[src/rtl/alu_seq_issue.sv]
// Issue sequencer in front of an 8-bit combinational ALU; iterates shift/rotate
// opcodes through the ALU's single-bit shifter. Optional: ALU_SEQ_SHIFTOUT_EN.
module alu_seq_issue #(
  parameter int COUNT_W = 3
) (
  input  logic               clk,
  input  logic               rst,
  input  logic               req_valid,
  output logic               req_ready,
  input  logic [3:0]         req_opcode,
  input  logic [7:0]         req_a,
  input  logic [7:0]         req_b,
  input  logic [COUNT_W-1:0] req_count,
  output logic [7:0]         alu_a,
  output logic [7:0]         alu_b,
  output logic [3:0]         alu_opcode,
  input  logic [7:0]         alu_out,
  input  logic [7:0]         alu_flg,
  output logic               rsp_valid,
  input  logic               rsp_ready,
  output logic [7:0]         rsp_data,
  output logic [7:0]         rsp_flags
);

  typedef enum logic [1:0] {IDLE, EXEC, RESP} state_t;

  state_t             state, state_nxt;
  logic [COUNT_W-1:0] cnt;
  logic [COUNT_W-1:0] load_cnt;
  logic [7:0]         final_flags;
  logic               accept;
  logic               last_pass;
  logic               rsp_done;

  assign accept    = (state == IDLE) && req_valid;
  assign last_pass = (state == EXEC) && (cnt == COUNT_W'(1));
  assign rsp_done  = rsp_valid && rsp_ready;

  // Held low while rst is asserted so nothing is offered during reset.
  assign req_ready = (state == IDLE) && !rst;

  // A zero shift count still performs one ALU pass.
  assign load_cnt = (req_opcode[2] && (req_count != '0)) ? req_count : COUNT_W'(1);

`ifdef ALU_SEQ_SHIFTOUT_EN
  // Bit leaving the operand on this pass: MSB for left moves, LSB for right moves.
  assign final_flags = alu_opcode[2] ? {alu_flg[7:1], (alu_opcode[0] ? alu_a[0] : alu_a[7])}
                                     : alu_flg;
`else
  assign final_flags = alu_flg;
`endif

  always_ff @(posedge clk or posedge rst) begin
    if (rst) state <= IDLE;
    else     state <= state_nxt;
  end

  // NOTE: every variable assigned here gets a default first so no latch is inferred.
  always_comb begin
    state_nxt = state;
    unique case (state)
      IDLE: if (req_valid) state_nxt = EXEC;
      EXEC: if (last_pass) state_nxt = RESP;
      RESP: if (rsp_done)  state_nxt = IDLE;
      default:             state_nxt = IDLE;
    endcase
  end

  // NOTE: datapath registers are reset too, so the ALU sees 0x00 operands out of reset.
  always_ff @(posedge clk or posedge rst) begin
    if (rst) begin
      alu_a      <= '0;
      alu_b      <= '0;
      alu_opcode <= '0;
      cnt        <= '0;
      rsp_data   <= '0;
      rsp_flags  <= '0;
    end else if (accept) begin
      alu_a      <= req_a;
      alu_b      <= req_b;
      alu_opcode <= req_opcode;
      cnt        <= load_cnt;
    end else if (state == EXEC) begin
      cnt <= cnt - COUNT_W'(1);
      if (last_pass) begin
        rsp_data  <= alu_out;
        rsp_flags <= final_flags;
      end else begin
        alu_a <= alu_out;
      end
    end
  end

  // Response is offered one cycle after the final pass has been captured.
  always_ff @(posedge clk or posedge rst) begin
    if (rst) rsp_valid <= 1'b0;
    else     rsp_valid <= (state == RESP) && !rsp_done;
  end

endmodule

[config.mk]
export PLATFORM = ihp-sg13g2
export DESIGN_NAME = alu_seq_issue
export DESIGN_NICKNAME = d
export VERILOG_FILES = /design/src/rtl/alu_seq_issue.sv
export SDC_FILE = /design/constraint.sdc
export NUM_CORES = 1
export LEC_CHECK = 0
export ABC_AREA = 1
export BUFFER_PORTS_ARGS = -buffer_cell sg13g2_buf_2
export CELL_PAD_IN_SITES_DETAIL_PLACEMENT = 1
export CELL_PAD_IN_SITES_GLOBAL_PLACEMENT = 2
export CORE_MARGIN = 25
export CORE_UTILIZATION = 31
export CTS_CLUSTER_DIAMETER = 150
export CTS_CLUSTER_SIZE = 6
export DETAILED_ROUTE_END_ITERATION = 10
export PLACE_DENSITY = 0.92
export SYNTH_ARGS = -nofsm -noshare
export SYNTH_HDL_FRONTEND = slang
export SYNTH_SLANG_ARGS = --single-unit
[constraint.sdc]
create_clock -name clk -period 1.4 [get_ports clk]
set_input_delay 0.14 -clock clk [delete_from_list [all_inputs] [get_ports clk]]
set_output_delay 0.14 -clock clk [all_outputs]
set_load 0.005 [all_outputs]
Yosys cells after proc, flatten, opt, wreduce, memory -nomap -nowiden
Index checks and enable logic that the tools add are counted.
{"block": "totals", "regBits": 42, "latchBits": 0, "ram_bits": 0, "rom_bits": 0, "input_bits": 43, "mem_count": 0}
{"block": "op_classes", "addsub": 1, "n_mul": 0, "div_mod_pow": 0, "magnitude_cmp": 0, "n_eq_ne": 7, "n_shift": 0, "n_mux": 10, "bitwise_logic": 1, "n_reduce_logical": 14}
{"operator": "$mux 8", "count": 3}
{"operator": "$mux 3", "count": 3}
{"operator": "$ne 2x2->1 const B", "count": 4}
{"operator": "$logic_and 1x1->1", "count": 6}
{"operator": "$mux 2", "count": 3}
{"operator": "$pmux 2 s3", "count": 1}
{"operator": "$reduce_and 3->1", "count": 2}
{"operator": "$eq 3x1->1 const B", "count": 1}
{"operator": "$reduce_bool 3->1", "count": 1}
{"operator": "$sub 3x1->3 const B", "count": 1}
{"operator": "$eq 2x1->1 const B", "count": 1}
{"operator": "$eq 2x2->1 const B", "count": 1}
{"operator": "$logic_not 1->1", "count": 2}
{"operator": "$logic_not 2->1", "count": 1}
{"operator": "$reduce_and 2->1", "count": 1}
{"operator": "$reduce_bool 2->1", "count": 1}
{"operator": "$not 1->1", "count": 1}

Longest topological paths before layout
Gate-level depths: netlist of the first run.
{"block": "depth", "ltp_word": 5, "ltp_mapped": 7}

Least setup slack after synthesis of the first run
Ideal clock, no wire load.
{"block": "synth_path", "path_kind": "register to register", "from": "register state[1]", "to": "register alu_a[7]", "setup_ns": 0.117, "arrival_time_ns": 0.742, "slack_ns": 0.541, "path_stages_with_launch": 7, "path_buffers": 1, "path_cell_list": "dfrbpq_1 > nor3_2 > buf_8 > nand2_2 > o21ai_1 > nand2_1 > nand2_1"}
{"block": "synth_between", "elab_chain_cells": 4, "word_cells_on_any_way": 8, "classes_between": "eq/ne (2); mux (1); reduce/logical (5)"}
{"element": "start, declared", "line": "27", "source": "state_t state, state_nxt;"}
{"element": "start signal, assigned", "line": "55", "source": "else state <= state_nxt;"}
{"element": "$eq 2x1->1 / $logic_not 2->1 (equally long branches)", "line": "36, 83, 35"}
{"element": "$logic_and 1x1->1 (on tied branches)", "line": "36, 35"}
{"element": "$ne 2x2->1 (no source line) / $reduce_bool 2->1 (equally long branches)"}
{"element": "$reduce_and 2->1 (no source line)"}
{"element": "end signal, assigned", "line": "79", "source": "alu_a <= req_a;"}
{"element": "end signal, assigned", "line": "89", "source": "alu_a <= alu_out;"}
{"element": "end, declared", "line": "14", "source": "output logic [7:0] alu_a,"}
Parallel ways exist; a longest one is shown, timed or not.
A chain may end at the register's enable or synchronous reset.

Worst setup path after layout of the first run
{"block": "layout_path", "from": "register state[0]", "to": "register alu_a[3]"}
The elaborated chain is that of the path after synthesis.

==> flow_summary.toml, run 1 <==
[clocking]
ctsHoldBuffers = 0
clk_pin_slew_ps = 50
cts_resized = 0
cts_max_path_buffers = 2
postCtsSetupRepairBufs = 0
clockRootBuffer = "buf_4"
cts_tree = "built"
clk_latency_ps = 230
htreeDepth = 3
numCtsBuffers = 9
cts.sinks = 42

[worst_setup_path]
slowest_delay_ps = 340
r2r-end = "alu_a[3]$_DFFE_PP0P_"
path_delay_family = "compound AO/OA/AOI/OAI gates"
worstPathMaxFanout = 8
cp.required_ps = 1520
ff2ff_setup_slack_ps = 290
startpoint_type = "register"
critical_path_buf_inv_count = 2
critPathKind = "register to register"
critical-path-slowest-cell = "o21ai_1"
r2r_cells = 6
crit_chain = "inv_1 -> nor2_2 -> inv_1 -> o21ai_1 -> nand2_1 -> nand2_1"
worstPathArrival_ps = 1230
r2r-start = "state[0]$_DFFE_PP0P_"
end_kind = "register"

[grt]
grt.total_usage = 0.0467
grt.overflow.total = 0
grt_pass1_wl_mm = 11.8
grt_max_degree = 9
grt_pass1_vias = 1708
antenna_found_initial = 0

[yosys]
synth_cell_types = 21
ys_seq_area_frac = 0.614
syn_inst = 191
synth_compound_area_frac = 0.0801
ys_ff_latch = 42
synthesis.area_um2 = 3350
yosys.area_share.simple = 0.185
ys_warn_count = 1
synth_comb_area_leader = "simple AND/OR/NAND/NOR gates"
syn_avg_cell_area_um2 = 17.6
synth-xor-area-share = 0
synthMuxAreaShare = 0.0595
syn_nets = 234

[drt]
dr_wl_metal4_um = 3
wl_metal2_mm = 3.88
viasPerCell = 5.14
drtIter0Drc = 65
dr.pass1.iters = 4
totalWireLength_mm = 8.03
dr_wl_metal3_mm = 4.15
routedWlPerCell_um = 26.9
vias = 1532
drc = 0
ant_nets = 0

[floorplanning]
dieArea_um2 = 23700
taps = 0
die_w_um = 154
core_area_um2 = 10500
rows = 27
die_h_um = 154
start_util = 0.318
io_pins = 81

[min_path]
holdCritPathClass = "primary input to register"
worstHoldEndpoint = "rsp_flags[4]$_DFFE_PP0P_"
holdPathStages = 3
holdCritStartpoint = "alu_flg[4]"

[cells_and_area]
finalNonFillerCells = 298
multi_input_area_um2 = 1090
area_delta_synth_final_pct = 28.4
diodes = 0
layout_commonest_cell = "buf_2"
final_cell_mix = "buf_2 (83), nand2_1 (60), dfrbpq_1 (42)"
utilization = 0.409
drive_gt1_frac = 0.332
nets = 337
n_fill_cell = 759
ff_latch_area_um2 = 2060

[timing]
finalMaxSlewViolations = 0
finalCriticalPeriod_ps = 1110
hold_slack_ps = 82.0
skew_ps = 6.95
finalHoldViolCount = 0
timing.slew.headroom = 0.848
tightest_slew_ps = 382
rsz0062_at_grt = "no"
setup_viol = 0
fin_setup_tns_ps = 0
fmax_mhz = 902
drv_fanout = 0
fin_crit_sh = 0.792

[power_and_ir_drop]
total_power_mw = 4.43
powerDensity_nw_per_um2 = 1030
irDropWorstVdd_uv = 18500
total_leakage_power_nw = 385

[placement]
portBuffers = 80
place.gp.congestion = 0.573
place_inst = 283
hpwl_mm = 6.88

[run]
max-cap-violations = 0

[run_status]
status = "finished clean"
stage by stage:
step	instance area (um2)	worst slack [ps]
final	4300	292
after global routing	4300	163
after CTS	4300	292
after detailed placement	4140	305
after global placement	4140	363
after floorplan	3350	320
flip-flops by register name (all words and copies together) (netlist names):
signal,cells
alu_a,8
alu_b,8
rsp_data,8
rsp_flags,8
alu_opcode,4
cnt,3
state,2
rsp_valid,1
synthesized netlist by cell type, drive strengths merged:
cell,n,area share
a21oi,2,0.0054
inv,23,0.038
o21ai,25,0.068
nand3,3,0.0081
a22oi,1,0.0032
mux2,11,0.060
dfrbpq,42,0.61
nor2b,2,0.0054
nand2b,1,0.0027
nor2,8,0.019
nand2,62,0.14
a21o,1,0.0038
nor3,3,0.012
buf,7,0.024
how the worst max path moves through the flow:
stage | start | end | slack (ps) | cells past startpoint
4_1_cts | state[0]$_DFFE_PP0P_ | alu_a[3]$_DFFE_PP0P_ | 290 | 6
3_3_place_gp | state[0]$_DFFE_PP0P_ | alu_a[3]$_DFFE_PP0P_ | 360 | 6
6_report | state[0]$_DFFE_PP0P_ | alu_a[3]$_DFFE_PP0P_ | 290 | 6
5_1_grt | state[0]$_DFFE_PP0P_ | alu_a[7]$_DFFE_PP0P_ | 160 | 6
2_1_floorplan | rst | alu_a[0]$_DFFE_PP0P_ | 320 | 1
3_5_place_dp | state[0]$_DFFE_PP0P_ | alu_a[3]$_DFFE_PP0P_ | 300 | 6
worst register-to-register path, stage by stage, from the launching register on:
cell and delay, ps:
dfrbpq_1 230, inv_1 70, nor2_2 100, inv_1 90, o21ai_1 340, nand2_1 120, nand2_1 40
logic make-up after synthesis:
kind of cell | count (synthesis)
flops | 42
mux | 11
buf+inv | 30
simple gates | 79
compound gates | 29
power by group:
| part | total (mW) | switching (mW) | internal (mW) |
|---|---|---|---|
| clock network | 0.525 | 0.276 | 0.249 |
| logic | 1.28 | 0.651 | 0.624 |
| registers | 2.63 | 0.199 | 2.43 |
layout make-up:
| class | count | share of cell area |
|---|---|---|
| timing repair buffer | 99 | 0.202 |
| sequential | 42 | 0.478 |
| multi-input combinational | 119 | 0.253 |
| clock buffer | 9 | 0.0304 |
| inverter | 23 | 0.0295 |
| clock inverter | 6 | 0.00759 |
per-layer routing:
| metal | track usage | vias up | share of wire |
|---|---|---|---|
| Metal1 | - | 851 | - |
| Metal2 | 0.103 | 679 | 0.48 |
| Metal3 | 0.0851 | 2 | 0.52 |
| Metal4 | 0 | 0 | 0.00037 |
| Metal5 | 0 | - | 0 |
(Power assumes the default switching activity.)
==> run 2: changes to the inputs <==
--- a/config.mk
+++ b/config.mk
@@ -10,11 +10,11 @@
 export CELL_PAD_IN_SITES_DETAIL_PLACEMENT = 1
 export CELL_PAD_IN_SITES_GLOBAL_PLACEMENT = 2
 export CORE_MARGIN = 25
-export CORE_UTILIZATION = 31
+export CORE_UTILIZATION = 28
 export CTS_CLUSTER_DIAMETER = 150
 export CTS_CLUSTER_SIZE = 6
 export DETAILED_ROUTE_END_ITERATION = 10
-export PLACE_DENSITY = 0.92
+export PLACE_DENSITY = 0.88
 export SYNTH_ARGS = -nofsm -noshare
 export SYNTH_HDL_FRONTEND = slang
 export SYNTH_SLANG_ARGS = --single-unit
==> constraint.sdc (replaced) <==
create_clock -name clk -period 1 [get_ports clk]
set_input_delay 0.1 -clock clk [delete_from_list [all_inputs] [get_ports clk]]
set_output_delay 0.1 -clock clk [all_outputs]
set_load 0.005 [all_outputs]
==> run 2 against run 1 <==
Compared with the run above: clock skew down 2.3 ps; register-to-register slack worse by 230 ps; count of clock-buffer cells in the layout did not move; critical path depth decreased by 1; largest cell class unchanged; via count rose by 2.1%; combinational power rose by 52%; maximum frequency rose by 18%; flip-flop and latch count is the same; utilization fell by 2.7 points.
==> flow_summary.toml, run 2 (synthesis gave the netlist of run 1 again) <==
[timing]
drv_fanout = 0
finalMaxSlewViolations = 0
rsz0062_at_grt = "yes"
fmax_mhz = 1070
finalCriticalPeriod_ps = 935
setup_viol = 0
timing.slew.headroom = 0.902
finalHoldViolCount = 0
tightest_slew_ps = 246
skew_ps = 4.65
fin_crit_sh = 0.935
setup_slack_ps = 64.7
hold_slack_ps = 40.2

[floorplanning]
rows = 28
core_area_um2 = 11500
die_w_um = 159
start_util = 0.291
die_h_um = 159
dieArea_um2 = 25400
taps = 0
io_pins = 81

[worst_setup_path]
critical_path_buf_inv_count = 2
path_delay_family = "buffers and inverters"
startpoint_type = "register"
slowest_delay_ps = 220
cp.required_ps = 1120
worstPathMaxFanout = 8
worstPathArrival_ps = 1050
critical-path-slowest-cell = "dfrbpq_1"
end_kind = "register"
crit_chain = "nor2_1 -> nand2_1 -> buf_4 -> buf_1 -> mux2_1"
critPathKind = "register to register"

[drt]
ant_nets = 0
vias = 1564
drtIter0Drc = 60
routedWlPerCell_um = 26.6
totalWireLength_mm = 8.06
dr.pass1.iters = 4
drc = 0
viasPerCell = 5.16

[power_and_ir_drop]
irDropWorstVdd_uv = 24400
total_leakage_power_nw = 442
powerDensity_nw_per_um2 = 1450
total_power_mw = 6.37

[cells_and_area]
drive_gt1_frac = 0.366
final_cell_mix = "buf_2 (85), nand2_1 (59), dfrbpq_1 (40)"
area_delta_synth_final_pct = 31.3
multi_input_area_um2 = 1090
n_fill_cell = 838
nets = 342
diodes = 0
ff_latch_area_um2 = 2060
fin_area_um2 = 4400
finalNonFillerCells = 303
layout_commonest_cell = "buf_2"

[run_status]
status = "finished clean"

[grt]
grt_pass1_vias = 1735
antenna_found_initial = 0
grt_max_degree = 9
grt.overflow.total = 0
grt.total_usage = 0.0428
grt_pass1_wl_mm = 11.9

[clocking]
numCtsBuffers = 9
cts.sinks = 42
cts_max_path_buffers = 2
clockRootBuffer = "buf_4"
htreeDepth = 3
clk_latency_ps = 230
clk_pin_slew_ps = 50
ctsHoldBuffers = 0
cts_tree = "built"

[placement]
place_inst = 282
portBuffers = 80
place.gp.congestion = 0.553
hpwl_mm = 6.64
dpl-instance-area_um2 = 4160
pre_cts_slack_ps = 26.4

[run]
max-cap-violations = 0

[min_path]
holdCritPathClass = "primary input to register"
## run 2: cell types whose count changed in the layout (fill, tap and decap cells not counted), moves of 2 or more
cell / change
buf_2: +2
buf_4: +2
inv_1: -3
inv_2: +3
dfrbpq_2: +2
dfrbpq_1: -2
buf_8: +2
## run 2: worst paths after layout
kind / start / to / slack (ps) / cells past startpoint
setup / recovery: state[1]$_DFFE_PP0P_ / alu_opcode[0]$_DFFE_PP0P_ / 60 / 5
hold / removal: alu_flg[4] / rsp_flags[4]$_DFFE_PP0P_ / 40 / 3
setup reg to reg: state[1]$_DFFE_PP0P_ / alu_opcode[0]$_DFFE_PP0P_ / 60 / 5
hold reg to reg: rsp_flags[7]$_DFFE_PP0P_ / rsp_flags[7]$_DFFE_PP0P_ / 290 / 2
max in group asynchronous: rst / rsp_flags[1]$_DFFE_PP0P_ / 550 / 3
min in group asynchronous: rst / alu_b[7]$_DFFE_PP0P_ / 130 / 2
## run 2: timing repair
item | 4_1_cts | 5_1_grt
hold endpoints to repair | 0 | 0
setup endpoints to repair | 0 | 24
setup buffers | 0 | 6
gates resized for setup | 0 | 9
## run 2: routing by layer
metal / GRT usage / part of all wire / up-vias / wire (um)
Metal1: - / - / 858 / -
Metal2: 0.0874 / 0.45 / 698 / 3660
Metal3: 0.0837 / 0.54 / 8 / 4390
Metal4: 0 / 0.00074 / 0 / 6
Metal5: 0 / 0 / - / 0
## run 2: area by class of cell
type	instances	share of cell area
flip-flops and latches	42	0.468
multi-input cells	119	0.248
repair buffers	104	0.217
inverters	23	0.0301
clock buffers	9	0.0297
clock inverters	6	0.00742
## run 2: where the power goes
part	internal [mW]	total, mW	switching [mW]
Sequential	3.41	3.68	0.268
Clock	0.349	0.741	0.392
Combinational	1.00	1.95	0.946
## run 2: stage by stage
stage / utilization / TNS [ps]
2_1_floorplan: - / 0
5_1_grt: 0.382 / -26.1
6_report: 0.382 / 0
4_1_cts: 0.375 / 0
3_5_place_dp: 0.361 / 0
3_3_place_gp: 0.361 / 0
## run 2: tightest hold or removal path: stages
cell and delay, ps:
buf_2 60, inv_1 30, o21ai_1 50
==> run 3: changes to the inputs <==
--- a/config.mk
+++ b/config.mk
@@ -7,7 +7,7 @@
 export LEC_CHECK = 0
 export ABC_AREA = 1
 export BUFFER_PORTS_ARGS = -buffer_cell sg13g2_buf_2
-export CELL_PAD_IN_SITES_DETAIL_PLACEMENT = 1
+export CELL_PAD_IN_SITES_DETAIL_PLACEMENT = 0
 export CELL_PAD_IN_SITES_GLOBAL_PLACEMENT = 2
 export CORE_MARGIN = 25
 export CORE_UTILIZATION = 28
==> run 3 against run 2 <==
Compared with the run above: clock power is essentially flat; largest cell class unchanged; non-clock buffer count fell by 3; sequential share of layout area increased by 0.39 points; global-route usage shrank 0.13 points; die area stayed put; cell area fell by 0.82%; critical endpoint is now alu_b[6]$_DFFE_PP0P_; clock skew rose by 2.2 ps.
==> flow_summary.toml, run 3 (synthesis gave the netlist of run 1 again) <==
[run_status]
status = "finished clean"

[worst_setup_path]
crit_chain = "nor2_1 -> nand2_1 -> buf_4 -> buf_1 -> mux2_1"
r2r-start = "state[1]$_DFFE_PP0P_"
r2r_cells = 5
critical-path-slowest-cell = "dfrbpq_2"
crit_end = "alu_b[6]$_DFFE_PP0P_"
startpoint_type = "register"
cp.required_ps = 1110
r2r-end = "alu_b[6]$_DFFE_PP0P_"
slowest_delay_ps = 210
end_kind = "register"
worstPathArrival_ps = 1030
ff2ff_setup_slack_ps = 80
worstPathMaxFanout = 8
startpoint = "state[1]$_DFFE_PP0P_"
critPathKind = "register to register"

[timing]
timing.slew.headroom = 0.901
rsz0062_at_grt = "no"
fmax_mhz = 1090
skew_ps = 6.83
tightest_slew_ps = 248
fin_setup_tns_ps = 0
drv_fanout = 0
finalHoldViolCount = 0
finalCriticalPeriod_ps = 916
setup_viol = 0
fin_crit_sh = 0.916
finalMaxSlewViolations = 0

[floorplanning]
taps = 0
die_h_um = 159
start_util = 0.291
io_pins = 81
rows = 28
core_area_um2 = 11500
dieArea_um2 = 25400
die_w_um = 159

[clocking]
cts_tree = "built"
numCtsBuffers = 9
ctsHoldBuffers = 0
clockRootBuffer = "buf_4"
cts_max_path_buffers = 2
clk_latency_ps = 230
clk_pin_slew_ps = 50
cts.sinks = 42
htreeDepth = 3

[placement]
dpl-instance-area_um2 = 4160
portBuffers = 80
place.gp.congestion = 0.553
hpwl_mm = 6.31

[cells_and_area]
final_cell_mix = "buf_2 (85), nand2_1 (60), dfrbpq_1 (40)"
diodes = 0
nets = 339
area_delta_synth_final_pct = 30.2
layout_commonest_cell = "buf_2"
n_fill_cell = 755
fin_area_um2 = 4370
drive_gt1_frac = 0.363

[grt]
grt.overflow.total = 0
busiest_layer = "Metal3"
grt_pass1_vias = 1673
grt_pass1_wl_mm = 11.3
antenna_found_initial = 0
globalRoutemetal3Util = 0.0832
grt_max_degree = 9
metal4_usage = 0
grt.total_usage = 0.0415
grtUsagemetal2 = 0.0820

[drt]
vias = 1550
drc = 0
ant_nets = 0
totalWireLength_mm = 7.66
routedWlPerCell_um = 25.5
dr.pass1.iters = 3
viasPerCell = 5.17
drtIter0Drc = 74

[min_path]
holdCritPathClass = "primary input to register"
holdCritStartpoint = "alu_flg[4]"

[power_and_ir_drop]
irDropWorstVdd_uv = 11500
powerDensity_nw_per_um2 = 1440
total_leakage_power_nw = 468

[run]
max-cap-violations = 0
## run 3: changes by cell type in the layout (fill, tap and decap cells not counted)
cell / change
nand2_1: +1
inv_2: -1
nand2_2: -1
inv_1: +1
buf_8: -1
buf_4: +1
buf_1: -3
## run 3: routing by layer
layer / share of wire / wire [um]
Metal4: 0.0017 / 13
Metal5: 0 / 0
Metal3: 0.56 / 4310
Metal2: 0.43 / 3330
## run 3: worst min path at each step
| stage | cells past startpoint | slack, ps | end |
|---|---|---|---|
| after global placement | 3 | 270 | rsp_flags[4]$_DFFE_PP0P_ |
| after CTS | 3 | 20 | rsp_flags[4]$_DFFE_PP0P_ |
| after floorplan | 2 | 210 | rsp_flags[0]$_DFFE_PP0P_ |
| after global routing | 3 | 10 | rsp_flags[6]$_DFFE_PP0P_ |
| after detailed placement | 3 | 280 | rsp_flags[4]$_DFFE_PP0P_ |
| final | 3 | 40 | rsp_flags[4]$_DFFE_PP0P_ |
## run 3: where the power goes
part | switching [mW] | total, mW | internal [mW]
Combinational | 0.921 | 1.89 | 0.967
Sequential | 0.263 | 3.67 | 3.41
Clock | 0.392 | 0.741 | 0.349
Total | 1.58 | 6.30 | 4.72
## run 3: metrics by stage
step | util | power (mW) | hold slack, ps | instances | setup slack (ps)
after global placement | 0.361 | 5.55 | 274 | 282 | 52.7
after floorplan | - | 4.63 | 210 | 191 | 141
final | 0.379 | 6.30 | 35.9 | 300 | 83.7
after global routing | 0.379 | 6.73 | 13.2 | 300 | 3.10
after CTS | 0.375 | 6.33 | 23.8 | 297 | 41.3
after detailed placement | 0.361 | 5.58 | 278 | 282 | 46.7
## run 3: critical path: cells and delay by family (launching register included)
kind,cells,cell delay (ps)
buf+inv,2,240
flops,1,210
mux,1,140
simple gates,2,210
## run 3: layout make-up
class                      count  area, um2  share of cell area
clock buffer                   9        131              0.0299
timing repair buffer         101        925               0.212
inverter                      23        131              0.0299
clock inverter                 6       32.7             0.00748
multi-input combinational    119       1090               0.249
sequential                    42       2060               0.472
## run 3: what timing repair did
| item | CTS | global route |
|---|---|---|
| setup endpoints to repair | 0 | 25 |
| resized for setup | 0 | 8 |
| setup buffers | 0 | 3 |
